**config.mk**
```make
export PLATFORM = ihp-sg13g2
export DESIGN_NAME = ldl_hot2bin_pipe_flat
export DESIGN_NICKNAME = d
export VERILOG_FILES = /design/src/rtl/ldl_hot2bin_pipe_pkg.sv /design/src/rtl/ldl_hot2bin_pipe_if.sv /design/src/rtl/ldl_hot2bin_pipe_enc.sv /design/src/rtl/ldl_hot2bin_pipe.sv /design/src/flat_wrapper.sv
export SDC_FILE = /design/constraint.sdc
export NUM_CORES = 1
export LEC_CHECK = 0
export BUFFER_PORTS_ARGS = -buffer_cell sg13g2_buf_1
export CAP_MARGIN = 40
export CORE_MARGIN = 30
export CORE_UTILIZATION = 50
export CTS_CLUSTER_SIZE = 7
export DETAILED_ROUTE_END_ITERATION = 12
export GPL_TIMING_DRIVEN = 0
export PLACE_DENSITY_LB_ADDON = 0.12
export SLEW_MARGIN = 5
export SYNTH_ARGS = -nofsm -noshare
export SYNTH_HDL_FRONTEND = slang
export SYNTH_SLANG_ARGS = --single-unit
```
**constraint.sdc**
```tcl
create_clock -name clk -period 1.32 [get_ports clk]
set_clock_uncertainty 0.1 [all_clocks]
set_input_delay 0.264 -clock clk [delete_from_list [all_inputs] [get_ports clk]]
set_output_delay 0.264 -clock clk [all_outputs]
set_load 0.03 [all_outputs]
```
**src/rtl/ldl_hot2bin_pipe_pkg.sv**
```systemverilog
// ldl_hot2bin_pipe_pkg: shared constants and constant functions for the hot2bin pipe
package ldl_hot2bin_pipe_pkg;
  localparam int CNT_W_DEF = 8;
  function automatic int clog2(input int v);
    int r = 0;
    while ((1 << r) < v) r++;
    return r;
  endfunction
endpackage

```
**src/rtl/ldl_hot2bin_pipe_if.sv**
```systemverilog
// ldl_hot2bin_pipe_if: input/output stream handshake and error-counter signals
interface ldl_hot2bin_pipe_if
  import ldl_hot2bin_pipe_pkg::*;
#(
  parameter int WIDTH = 4,
  parameter int CNT_W = CNT_W_DEF
);
  logic                  in_valid;
  logic                  in_ready;
  logic [(1<<WIDTH)-1:0] x;
  logic                  out_valid;
  logic                  out_ready;
  logic [WIDTH-1:0]      y;
  logic                  err;
  logic                  cnt_clr;
  logic [CNT_W-1:0]      err_cnt;
  modport master (
    output in_valid, x, out_ready, cnt_clr,
    input  in_ready, out_valid, y, err, err_cnt
  );
  modport slave (
    input  in_valid, x, out_ready, cnt_clr,
    output in_ready, out_valid, y, err, err_cnt
  );
endinterface

```
**src/rtl/ldl_hot2bin_pipe_enc.sv**
```systemverilog
// ldl_hot2bin_pipe_enc: combinational one-hot to binary encoder with zero/multi-hot flag
module ldl_hot2bin_pipe_enc
  import ldl_hot2bin_pipe_pkg::*;
#(
  parameter int N = 16,
  localparam int W = clog2(N)
) (
  input  logic [N-1:0] x,
  output logic [W-1:0] y,
  output logic         err
);
  // OR together the indices of every set bit; exact for legal one-hot input
  always_comb begin
    y = '0;
    for (int i = 0; i < N; i++) y = x[i] ? (y | W'(i)) : y;
    err = (x == '0) | ((x & (x - N'(1))) != '0);
  end
endmodule

```
**src/rtl/ldl_hot2bin_pipe.sv**
```systemverilog
// ldl_hot2bin_pipe: two-stage one-hot to binary encoder with handshake and error count
module ldl_hot2bin_pipe
  import ldl_hot2bin_pipe_pkg::*;
#(
  parameter int WIDTH = 4,
  parameter int CNT_W = CNT_W_DEF
) (
  input logic             clk,
  input logic             rst,
  ldl_hot2bin_pipe_if.slave bus
);
  logic                  v1, v2, adv1, adv2, err_n;
  logic [(1<<WIDTH)-1:0] x_q;
  logic [WIDTH-1:0]      y_n;
  ldl_hot2bin_pipe_enc #(.N(1 << WIDTH)) enc (.x(x_q), .y(y_n), .err(err_n));
  assign adv2          = !v2 | bus.out_ready;
  assign adv1          = !v1 | adv2;
  assign bus.in_ready  = adv1;
  assign bus.out_valid = v2;
  // S1 captures x, S2 captures the encoding; an advancing stage without data goes empty
  always_ff @(posedge clk) begin
    if (rst) begin
      v1          <= 1'b0;
      v2          <= 1'b0;
      x_q         <= '0;
      bus.y       <= '0;
      bus.err     <= 1'b0;
      bus.err_cnt <= '0;
    end else begin
      if (adv1) v1 <= bus.in_valid;
      if (adv1 && bus.in_valid) x_q <= bus.x;
      if (adv2) v2 <= v1;
      if (adv2 && v1) begin
        bus.y   <= y_n;
        bus.err <= err_n;
      end
      if (bus.cnt_clr) bus.err_cnt <= '0;
      else if (adv2 && v1 && err_n && bus.err_cnt != '1) bus.err_cnt <= bus.err_cnt + CNT_W'(1);
    end
  end
endmodule

```
**src/flat_wrapper.sv**
```systemverilog
// flat-port wrapper written by rule: the top's interface ports become plain ports
module ldl_hot2bin_pipe_flat import ldl_hot2bin_pipe_pkg::*;
#(
  parameter int WIDTH = 4,
  parameter int CNT_W = CNT_W_DEF
)
  (clk, rst, bus_in_valid, bus_x, bus_out_ready, bus_cnt_clr, bus_in_ready, bus_out_valid, bus_y, bus_err, bus_err_cnt);
  ldl_hot2bin_pipe_if #(.WIDTH(WIDTH), .CNT_W(CNT_W)) bus_i ();
  input logic clk;
  input logic rst;
  input wire logic [$bits(bus_i.in_valid)-1:0] bus_in_valid;
  input wire logic [$bits(bus_i.x)-1:0] bus_x;
  input wire logic [$bits(bus_i.out_ready)-1:0] bus_out_ready;
  input wire logic [$bits(bus_i.cnt_clr)-1:0] bus_cnt_clr;
  output wire logic [$bits(bus_i.in_ready)-1:0] bus_in_ready;
  output wire logic [$bits(bus_i.out_valid)-1:0] bus_out_valid;
  output wire logic [$bits(bus_i.y)-1:0] bus_y;
  output wire logic [$bits(bus_i.err)-1:0] bus_err;
  output wire logic [$bits(bus_i.err_cnt)-1:0] bus_err_cnt;
  assign bus_i.in_valid = bus_in_valid;
  assign bus_i.x = bus_x;
  assign bus_i.out_ready = bus_out_ready;
  assign bus_i.cnt_clr = bus_cnt_clr;
  assign bus_in_ready = bus_i.in_ready;
  assign bus_out_valid = bus_i.out_valid;
  assign bus_y = bus_i.y;
  assign bus_err = bus_i.err;
  assign bus_err_cnt = bus_i.err_cnt;
  ldl_hot2bin_pipe #(.WIDTH(WIDTH), .CNT_W(CNT_W)) u_core (.clk(clk), .rst(rst), .bus(bus_i));
endmodule
```
Word-level counts from Yosys, hierarchy flattened
Cells that the tools add are included.

$add $sub $neg: 2. Muxes and demuxes: 15. Reduce and logical (&&, ||, !) cells: 9. Eq/ne operators: 1. Bitwise gates (word level): 4.

Operators by type and width (number): $mux 4 (8); $and 16x16->16 (1); $logic_not 16->1 (1); $reduce_bool 16->1 (1); $sub 16x1->16 const B (1); $mux 3 (4); $add 8x1->8 const B (1); $ne 8x8->1 const B (1); $logic_and 1x1->1 (4); $mux 2 (2); $or 1x1->1 (3); $logic_not 1->1 (2); $reduce_or 2->1 (1); $mux 1 (1).

Output and inout port bits: 15. Word-level logic and storage cells: 37. Register bits: 31. Input port bits: 21.

Depth between registers and ports, before layout
Gate-level depths: netlist of run 1.

Depth after elaboration: 15. Gate-level depth with buffers: 7. Mapped depth without buffers: 6.

By module
Synthesis of run 1 repeated with hierarchy kept, for this count alone.

Cells, all modules: 192. Area total of the unflattened synthesis: 2986.4 um^2.

By module, submodules not included: ldl_hot2bin_pipe (sequential area each 1518.7 um^2, area an instance 2585.5 um^2, times used 1, cells each 154); ldl_hot2bin_pipe_enc (sequential area each 0.0 um^2, area an instance 400.9 um^2, times used 1, cells each 38).

Worst setup path before layout of run 1
Ideal clock, no wire load.

Path type: register to register. Start point: register u_core.x_q[1]. End point: register u_core.bus.err_cnt[6] (netlist name). Period minus slack after synthesis: 1.313 ns. Data required time: 1.082 ns. Arrival time: 1.075 ns. Library setup time: 0.138 ns. Slack: 0.007 ns. Stages on the path, launching flop included: 8. Path buffers: 1. Cells stage by stage: dfrbpq_1 > or3_2 > nor3_2 > mux2_1 > a22oi_1 > buf_4 > a21oi_1 > a221oi_1.

Word-level cells in the longest chain between the ends: 6. Elaborated cells between the ends (all ways): 7. Classes of those cells: add/sub (1); bitwise (2); reduce/logical (4).

RTL lines: start: declaration (RTL line ldl_hot2bin_pipe.sv:13) `logic [(1<<WIDTH)-1:0] x_q;`; start signal: assignment (RTL line ldl_hot2bin_pipe.sv:31) `if (adv1 && bus.in_valid) x_q <= bus.x;`; $sub 16x1->16 (RTL line ldl_hot2bin_pipe_enc.sv:16) `err = (x == '0) | ((x & (x - N'(1))) != '0);`; $and 16x16->16 (RTL line ldl_hot2bin_pipe_enc.sv:16); $reduce_bool 16->1 (RTL line ldl_hot2bin_pipe_enc.sv:16); $or 1x1->1 * (RTL line ldl_hot2bin_pipe_enc.sv:16); $logic_and 1x1->1 * (2 in a row) (RTL line ldl_hot2bin_pipe.sv:38) `else if (adv2 && v1 && err_n && bus.err_cnt != '1) bus.err_cnt <= bus.err_cnt + CNT_W'(1);`.

Mark *: on every way between the ends. The rest lies on a longest branch, timed or not. A chain may end at the register's enable or synchronous reset.

Worst setup path in the final report of run 1
Start point: register u_core.x_q[0]. End point: register u_core.bus.err_cnt[5] (netlist name).

Word-level cells in the longest chain between the ends: 6. Elaborated cells between the ends (all ways): 7. Classes of those cells: add/sub (1); bitwise (2); reduce/logical (4).

RTL lines (RTL line): $sub 16x1->16 (ldl_hot2bin_pipe_enc.sv:16); $and 16x16->16 (ldl_hot2bin_pipe_enc.sv:16); $reduce_bool 16->1 (ldl_hot2bin_pipe_enc.sv:16); $or 1x1->1 * (ldl_hot2bin_pipe_enc.sv:16); $logic_and 1x1->1 * (2 in a row) (ldl_hot2bin_pipe.sv:38).

Marks and branches as above.

==> reports/metrics.cfg, run 1 <==
[cells_and_area]
fillers=328
num_antenna_cells=0
final_area_um2=3910
nets=313
drive_above_1_share=0.137
area.growth.synth_to_final_pct=25.9
fin_util=0.661
regArea_um2=1530
multi_input_area_um2=1480

[power]
leakagePower_uw=0.140
power_uw=2070
p_per_area_nw_per_um2=529
vdd_drop_max_mv=4.13

[floorplan]
row_count=20
die_x_um=139
dieArea_um2=19300
io_pins=36
die_h_um=139
design.core.area_um2=5910
taps=0
start_util=0.525

[setup_path]
cp_data_arrival_time_ns=1.46
regToRegSetupSlack_ns=-0.14
cp.buffers_inverters=2
regToRegEndpoint=u_core.bus.err_cnt[5]
crit_cells=8
crit_end=u_core.bus.err_cnt[5]
cpMostUsedCell=mux2_1
crit_required_ns=1.32
crit_type=register to register
slowest_delay_ns=0.23
cpLargestDelayFamily=simple AND/OR/NAND/NOR gates
slowest_stage=or3_2
startpoint_type=register
critPathLaunch=u_core.x_q[0]
crit_fanout=4
reg2reg_from=u_core.x_q[0]
crit_chain=or3_2 > nor3_2 > mux2_1 > a22oi_1 > buf_4 > buf_1 > a21oi_1 > mux2_1
worst-r2r-cell-count=8
critPathCaptureType=register

[timing]
min_period_ns=1.46
fin_crit_sh=1.11
slew_violations=0
fanout_violations=0
setup_viol=9
clock.fmax_mhz=685
max-slew-margin-rel=0.887
final_hold_viol_count=0
rsz0062_at_grt=true
setup_ws_ns=-0.140
tns_ns=-1.06
worst_pin_slew_ns=0.284

[placement]
hpwl_mm=4.68
gp_congestion=0.486
io_buffer_count=34
dpl_cell_area_um2=3610

[clock_network]
clock-sinks=31
clkTransAtPathRegs_ns=0.04
numCtsBuffers=9
tritoncts=done
cts_hold_buf=0
cts_buffer_depth=2
cts_root_buf=buf_4
htreeDepth=3
clock_latency_ns=0.22

[drt]
highest_layer=Metal4
dr_total_vias=1518
metal2_length_mm=3.24
wl_metal3_mm=2.74
wl_metal4_um=58
via_per_inst=5.22
drc=0
wl_mm=6.04
final_antenna_net_count=0
firstDrtPassIters=4
wl_per_cell_um=20.8
drt_iter0_markers=66

[logic_synthesis]
avgSynthCellArea_um2=15.4
netlist_area_um2=3100
yosysMostFrequentCell=nand2_1
ys_types=28
syn_inst=201
synth_area_leaders=dfrbpq_1 49%, a21oi_1 9.9%, nand2_1 9.6%, nor2_1 4.2%, mux2_1 4.1%
synth_top_area_frac=0.489
yosys.area.top_type=dfrbpq_1
ys_ff_latch=31
yosys_warnings=1
synth-main-ff-cell=dfrbpq_1
synth_common_cells=41 x nand2_1, 34 x a21oi_1, 31 x dfrbpq_1, 18 x nor2_1, 9 x and2_1
yosysSeqAreaShare=0.489

[min_path]
hold_class=input port to register

[flow_run]
drv_cap=0

[global_route]
grt_use_total=0.0454
grt_pass1_vias=1609
grt_max_degree=9
antenna_found_initial=0
globalRouteOverflowTotal=0
grt_pass1_wl_mm=9.77

[run_status]
status=finished with violations
failed_checks=negative setup slack

-- cells in the final DEF (no fill, tap or decap), types with 2 or more instances in the layout --
master	n
a21oi_1	31
or3_2	3
inv_1	7
nand3_1	5
buf_8	3
dfrbpq_2	7
nand4_1	2
dfrbpq_1	24
mux2_1	7
buf_2	4
or2_2	2
or2_1	2
and3_1	2
buf_1	51
and2_1	8
nand2_1	40
nor3_1	3
o21ai_1	6
buf_4	11
tiehi	31
nor2_1	17
nor3_2	3
nor4_1	4
a21o_1	4
a221oi_1	2
a21oi_2	3
-- worst min-delay path by stage --
stage,from,slack (ns),cells after the start,to
final,bus_x[6],0.11,3,u_core.x_q[6]
after global routing,bus_x[6],0.09,3,u_core.x_q[6]
after CTS,bus_x[6],0.1,3,u_core.x_q[6]
after detailed placement,u_core.bus.y[1],0.20,2,u_core.bus.y[1]
after global placement,u_core.bus.y[1],0.20,2,u_core.bus.y[1]
after floorplan,u_core.x_q[0],0.19,2,u_core.x_q[0]
-- cell families after synthesis --
logic type,after synthesis,synth area share
muxes,7,0.0409
buffers and inverters,16,0.0438
DFF,31,0.489
AOI/OAI and AO/OA,47,0.146
other,1,0.00234
and+or+nand+nor,99,0.278
-- metal layers --
layer / track usage / vias to the layer above
Metal2: 0.111 / 641
Metal5: 0 / -
Metal3: 0.0743 / 13
Metal1: - / 864
Metal4: 0 / 0
-- state kept, by name, indices dropped and copies added, names as in the netlist --
signal / flops
u_core.bus.y: 4
u_core.v1: 1
u_core.bus.err_cnt: 8
u_core.bus.err: 1
u_core.bus.out_valid: 1
u_core.x_q: 16
-- where the power goes --
group / internal, uW / switching, uW
clock: 251 / 215
combinational: 112 / 138
sequential: 1330 / 24.1
total: 1690 / 377
-- per-stage QoR --
stage | hold WS, ns | setup WS, ns | instances
2_1_floorplan | 0.186 | 0.00712 | 231
3_3_place_gp | 0.198 | -0.115 | 265
3_5_place_dp | 0.196 | -0.291 | 271
4_1_cts | 0.0971 | -0.118 | 292
5_1_grt | 0.0926 | -0.219 | 291
6_report | 0.106 | -0.140 | 291
-- timing repair --
| action | 4_1_cts | 5_1_grt |
|---|---|---|
| pin swaps | 10 | 1 |
| setup endpoints to repair | 17 | 17 |
| resized for setup | 18 | 5 |
| setup buffers | 11 | 0 |
| gates cloned | 0 | 0 |
-- worst register-to-register path, delay by kind of cell (launching register included) --
kind / cells / stage delay (ns)
compound gates: 2 / 0.18
buf+inv: 2 / 0.20
flops: 1 / 0.19
mux: 2 / 0.33
simple gates: 2 / 0.35
-- final cells by class --
cell class / count / share of cell area
inverter: 6 / 0.00835
multi-input combinational: 153 / 0.378
buffer: 9 / 0.0246
timing repair buffer: 51 / 0.105
clock inverter: 1 / 0.00139
sequential: 31 / 0.392
tie: 31 / 0.0575
clock buffer: 9 / 0.0334
Note: power is estimated with default switching activity, not from simulation.
==> inputs of run 2 (changes only) <==
Settings changed: SETUP_SLACK_MARGIN set to 0.3.
==> reports/metrics.cfg, run 2 (synthesis results as in run 1) <==
[setup_path]
reg2reg_from=u_core.x_q[3]  ; was u_core.x_q[0]
crit_required_ns=1.33  ; was 1.32 ns
worst-r2r-cell-count=8  ; unchanged
regToRegSetupSlack_ns=-0.13  ; was -0.14 ns
cp_data_arrival_time_ns=1.46  ; about the same
crit_fanout=8  ; was 4
startpoint_type=register  ; unchanged
crit_type=register to register  ; unchanged
regToRegEndpoint=u_core.bus.err_cnt[5]  ; unchanged
critPathCaptureType=register  ; unchanged

[drt]
drc=0  ; unchanged
dr_total_vias=1723  ; was 1518
wl_metal4_um=245  ; was 58 um
metal2_length_mm=3.86  ; was 3.24 mm
firstDrtPassIters=4  ; unchanged
final_antenna_net_count=0  ; unchanged
wl_metal3_mm=3.06  ; was 2.74 mm
drt_iter0_markers=114  ; was 66
via_per_inst=5.45  ; was 5.22
wl_per_cell_um=22.7  ; was 20.8 um
wl_mm=7.16  ; was 6.04 mm
highest_layer=Metal4  ; unchanged

[timing]
clock.fmax_mhz=690  ; was 685 MHz
fin_crit_sh=1.10  ; was 1.11
tns_ns=-1.04  ; was -1.06 ns
final_hold_viol_count=0  ; unchanged
fanout_violations=0  ; unchanged
setup_viol=9  ; unchanged
setup_ws_ns=-0.130  ; was -0.140 ns
min_period_ns=1.45  ; was 1.46 ns
max-slew-margin-rel=0.874  ; was 0.887
slew_violations=0  ; unchanged
rsz0062_at_grt=true  ; unchanged
whs_ns=0.106  ; about the same
worst_pin_slew_ns=0.315  ; was 0.284 ns

[flow_run]
drv_cap=0  ; unchanged

[cells_and_area]
largest-register=u_core.x_q  ; unchanged
drive_above_1_share=0.342  ; was 0.137
area.growth.synth_to_final_pct=47.2  ; was 25.9%
nets=333  ; was 313
num_antenna_cells=0  ; unchanged
fillers=260  ; was 328
largest_register_ffs=16  ; unchanged
layout_common_cells=63 x buf_1, 31 x nand2_2, 31 x tiehi  ; was 51 x buf_1, 40 x nand2_1, 31 x a21oi_1, 31 x tiehi, 24 x dfrbpq_1
fin_util=0.773  ; was 0.661
largestRegisters=u_core.x_q (16), u_core.bus.err_cnt (8), u_core.bus.y (4)  ; unchanged
final_common_cell=buf_1  ; unchanged

[floorplan]
design.core.area_um2=5910  ; unchanged
die_h_um=139  ; unchanged
row_count=20  ; unchanged
die_x_um=139  ; unchanged
dieArea_um2=19300  ; unchanged
taps=0  ; unchanged
start_util=0.525  ; unchanged
io_pins=36  ; unchanged

[placement]
io_buffer_count=34  ; unchanged
gp_congestion=0.503  ; was 0.486
hpwl_mm=4.77  ; was 4.68 mm

[min_path]
worstHoldStart=bus_x[3]  ; was bus_x[6]
hold_class=input port to register  ; unchanged
holdPathStages=3  ; unchanged
hold_end=u_core.x_q[3]  ; was u_core.x_q[6]

[global_route]
antenna_found_initial=0  ; unchanged
globalRouteOverflowTotal=0  ; unchanged
grt_use_total=0.0497  ; was 0.0454
grt_pass1_wl_mm=10.6  ; was 9.77 mm
grt_max_degree=9  ; unchanged
grt_pass1_vias=1670  ; was 1609

[clock_network]
htreeDepth=3  ; unchanged
clkTransAtPathRegs_ns=0.04  ; about the same
clock-sinks=31  ; unchanged
cts_buffer_depth=2  ; unchanged
clock_latency_ns=0.23  ; was 0.22 ns
cts_root_buf=buf_4  ; unchanged
numCtsBuffers=9  ; unchanged
tritoncts=done  ; unchanged
cts_hold_buf=0  ; unchanged

[power]
switching_share=0.194  ; was 0.182
p_seq_frac=0.611  ; was 0.654
leakagePower_uw=0.117  ; was 0.140 uW
clockPowerShare=0.237  ; was 0.225
p_int_uw=1790  ; was 1690 uW
p_sw_uw=433  ; was 377 uW
vdd_drop_max_mv=2.59  ; was 4.13 mV
p_per_area_nw_per_um2=487  ; was 529 nW/um2
power_frac_comb=0.152  ; was 0.121
power_uw=2230  ; was 2070 uW

[run_status]
status=finished with violations  ; unchanged
failed_checks=negative setup slack  ; unchanged

run 2: cell types whose count changed in the layout (fill, tap and decap cells not counted), sizes merged:
| cell | change |
|---|---|
| buf | +25 |
run 2: critical path, stage by stage, from the launching register on:
cell	delay, ns
dfrbpq_2	0.20
or3_2	0.20
nor3_2	0.12
mux2_1	0.19
a22oi_1	0.10
buf_4	0.14
buf_16	0.08
a21oi_1	0.07
mux2_1	0.14
run 2: layout make-up:
class                   count  area (um2)  share of cell area
multi-input cells         153        1660               0.363
flip-flops and latches     31        1550               0.339
clock inverters             1        5.44             0.00119
repair buffers             70         755               0.165
plain buffers              10         174              0.0381
inverters                   6        32.7             0.00715
tie cells                  31         225              0.0492
clock buffers              14         167              0.0365
run 2: worst max path at each step:
stage | end | depth (start not counted) | from
2_1_floorplan | u_core.bus.err_cnt[5] | 7 | u_core.x_q[6]
3_3_place_gp | u_core.bus.err_cnt[3] | 8 | bus_out_ready
6_report | u_core.bus.err_cnt[5] | 8 | u_core.x_q[3]
3_5_place_dp | u_core.bus.err_cnt[2] | 8 | u_core.x_q[1]
4_1_cts | u_core.bus.err_cnt[6] | 8 | u_core.x_q[1]
5_1_grt | u_core.bus.err_cnt[5] | 9 | u_core.x_q[15]
run 2: power groups by stage:
| stage | Sequential, uW | Clock, uW | Combinational, uW |
|---|---|---|---|
| 2_1_floorplan | 1370 | 0 | 157 |
| 3_3_place_gp | 1370 | 0 | 223 |
| 3_5_place_dp | 1370 | 0 | 230 |
| 4_1_cts | 1360 | 535 | 290 |
| 5_1_grt | 1360 | 579 | 364 |
| 6_report | 1360 | 527 | 338 |
run 2: what timing repair did:
item	CTS	global route
pin swaps	14	15
setup buffers	14	16
gates cloned	0	0
setup endpoints to repair	20	33
gates resized for setup	49	27
run 2: routing by layer:
layer / vias to the layer above / GRT usage
Metal4: 0 / 0.000467
Metal2: 762 / 0.126
Metal5: - / 0
Metal1: 913 / -
Metal3: 48 / 0.0776
run 2: metrics by stage:
| stage | cells | cell area [um2] | setup WS (ns) |
|---|---|---|---|
| detailed placement | 271 | 3750 | -0.273 |
| global placement | 265 | 3710 | -0.0806 |
| CTS | 300 | 4320 | -0.136 |
| global route | 316 | 4570 | -0.180 |
| floorplan | 231 | 3460 | 0.0385 |
| finish | 316 | 4570 | -0.130 |
==> inputs of run 3 (changes only) <==
Settings changed: CTS_CLUSTER_DIAMETER set to 200, PLACE_DENSITY set to 0.78, PLACE_DENSITY_LB_ADDON 0.12 to not set.
==> reports/metrics.cfg, run 3 (synthesis results as in run 1) <==
[drt]
via_per_inst=5.29  ; was 5.45
wl_mm=7.10  ; was 7.16 mm
dr_total_vias=1719  ; was 1723
firstDrtPassIters=4  ; unchanged
final_antenna_net_count=0  ; unchanged
drc=0  ; unchanged
wl_per_cell_um=21.8  ; was 22.7 um
drt_iter0_markers=91  ; was 114

[cells_and_area]
largest-register=u_core.x_q  ; unchanged
final_area_um2=4510  ; was 4570 um2
drive_above_1_share=0.295  ; was 0.342
num_antenna_cells=0  ; unchanged
area.growth.synth_to_final_pct=45.2  ; was 47.2%
final_common_cell=buf_1  ; unchanged
layout_common_cells=75 x buf_1, 31 x tiehi, 23 x nand2_2  ; was 63 x buf_1, 31 x nand2_2, 31 x tiehi
largestRegisters=u_core.x_q (16), u_core.bus.err_cnt (8), u_core.bus.y (4)  ; unchanged
nets=341  ; was 333
largest_register_ffs=16  ; unchanged

[floorplan]
row_count=20  ; unchanged
die_x_um=139  ; unchanged
dieArea_um2=19300  ; unchanged
die_h_um=139  ; unchanged
start_util=0.525  ; unchanged
taps=0  ; unchanged
io_pins=36  ; unchanged
design.core.area_um2=5910  ; unchanged

[setup_path]
cpMostUsedCell=a221oi_1  ; was mux2_1
crit_fanout=8  ; unchanged
crit_required_ns=1.30  ; was 1.33 ns
slowest_stage=or3_2  ; was dfrbpq_2
critPathCaptureType=register  ; unchanged
slowest_delay_ns=0.23  ; was 0.20 ns
crit_type=register to register  ; unchanged
crit_chain=or3_2 > buf_1 > o21ai_1 > a221oi_1 > a22oi_1 > buf_4 > buf_8 > a21oi_2 > a221oi_1  ; was or3_2 > nor3_2 > mux2_1 > a22oi_1 > buf_4 > buf_16 > a21oi_1 > mux2_1
cp_data_arrival_time_ns=1.44  ; was 1.46 ns
startpoint_type=register  ; unchanged

[timing]
setup_viol=10  ; was 9
rsz0062_at_grt=true  ; unchanged
clock.fmax_mhz=681  ; was 690 MHz
min_period_ns=1.47  ; was 1.45 ns
worst_pin_slew_ns=0.256  ; was 0.315 ns
setup_ws_ns=-0.148  ; was -0.130 ns
whs_ns=0.109  ; was 0.106 ns
slew_violations=0  ; unchanged
final_hold_viol_count=0  ; unchanged
fanout_violations=0  ; unchanged
fin_crit_sh=1.11  ; was 1.10
max-slew-margin-rel=0.898  ; was 0.874
tns_ns=-1.14  ; was -1.04 ns

[placement]
hpwl_mm=4.98  ; was 4.77 mm
dpl_cell_area_um2=3750  ; unchanged
io_buffer_count=34  ; unchanged
gp_congestion=0.497  ; was 0.503

[clock_network]
tritoncts=done  ; unchanged
clkTransAtPathRegs_ns=0.04  ; about the same
clock-sinks=31  ; unchanged
htreeDepth=3  ; unchanged
cts_root_buf=buf_4  ; unchanged
clock_latency_ns=0.22  ; was 0.23 ns
cts_hold_buf=0  ; unchanged
cts_buffer_depth=2  ; unchanged
numCtsBuffers=9  ; unchanged

[power]
p_per_area_nw_per_um2=491  ; was 487 nW/um2
clockPowerShare=0.244  ; was 0.237
power_uw=2210  ; was 2230 uW
power_frac_comb=0.143  ; was 0.152
switching_share=0.195  ; was 0.194
vdd_drop_max_mv=4.05  ; was 2.59 mV
p_seq_frac=0.614  ; was 0.611
leakagePower_uw=0.117  ; about the same
p_sw_uw=431  ; was 433 uW
p_int_uw=1780  ; was 1790 uW

[min_path]
hold_class=input port to register  ; unchanged

[global_route]
grt_pass1_vias=1686  ; was 1670
grt_use_total=0.0505  ; was 0.0497
grt_max_degree=9  ; unchanged
antenna_found_initial=0  ; unchanged
globalRouteOverflowTotal=0  ; unchanged
grt_pass1_wl_mm=10.9  ; was 10.6 mm

[run_status]
failed_checks=negative setup slack  ; unchanged
status=finished with violations  ; unchanged

[flow_run]
drv_cap=0  ; unchanged

==> run 3: changes by cell type in the layout (fill, tap and decap cells not counted), sizes merged <==
cell  previous run  this run
buf             94       103
==> run 3: worst max-delay path, delay by kind of cell (launching register included) <==
kind,cells,cell delay [ns]
AO/OA/AOI/OAI,5,0.51
flip-flops,1,0.19
buffers and inverters,3,0.29
AND/OR/NAND/NOR,1,0.23
==> run 3: final cells by class <==
| type | count | area, um2 |
|---|---|---|
| plain buffers | 10 | 174 |
| clock inverters | 1 | 5.44 |
| tie cells | 31 | 225 |
| clock buffers | 15 | 174 |
| inverters | 6 | 32.7 |
| repair buffers | 78 | 704 |
| multi-input cells | 153 | 1650 |
| fillers | 272 | 1410 |
| flip-flops and latches | 31 | 1550 |
==> run 3: path summary, 6_finish.rpt <==
check | startpoint | end | slack (ns) | depth (start not counted)
setup / recovery | u_core.x_q[0] | u_core.bus.err_cnt[6] | -0.15 | 9
hold / removal | bus_x[4] | u_core.x_q[4] | 0.11 | 3
setup reg to reg | u_core.x_q[0] | u_core.bus.err_cnt[6] | -0.15 | 9
hold reg to reg | u_core.bus.y[1] | u_core.bus.y[1] | 0.22 | 2
==> run 3: metrics by stage <==
step	utilization	worst slack, ns	cells
global route	0.762	-0.216	325
detailed placement	0.634	-0.278	271
CTS	0.718	-0.129	308
global placement	0.627	-0.0971	265
floorplan	-	0.0385	231
finish	0.762	-0.148	325
==> run 3: power groups by stage <==
stage                     clock network, uW  registers, uW  logic [uW]
final                                   539           1360         316
after global routing                    604           1360         346
after CTS                               551           1350         277
after detailed placement                  0           1370         234
after global placement                    0           1370         222
after floorplan                           0           1370         157
==> run 3: layer usage <==
layer | part of all wire | vias to the layer above | wire, um | track usage
Metal5 | 0 | - | 0 | 0
Metal4 | 0.038 | 0 | 271 | 0
Metal3 | 0.39 | 45 | 2740 | 0.0691
Metal2 | 0.58 | 746 | 4090 | 0.141
Metal1 | - | 928 | - | -
==> run 3: what timing repair did <==
action,4_1_cts,5_1_grt
setup buffers,21,17
endpoints found under the setup margin,20,34
pin swaps,14,17
gates resized for setup,28,33
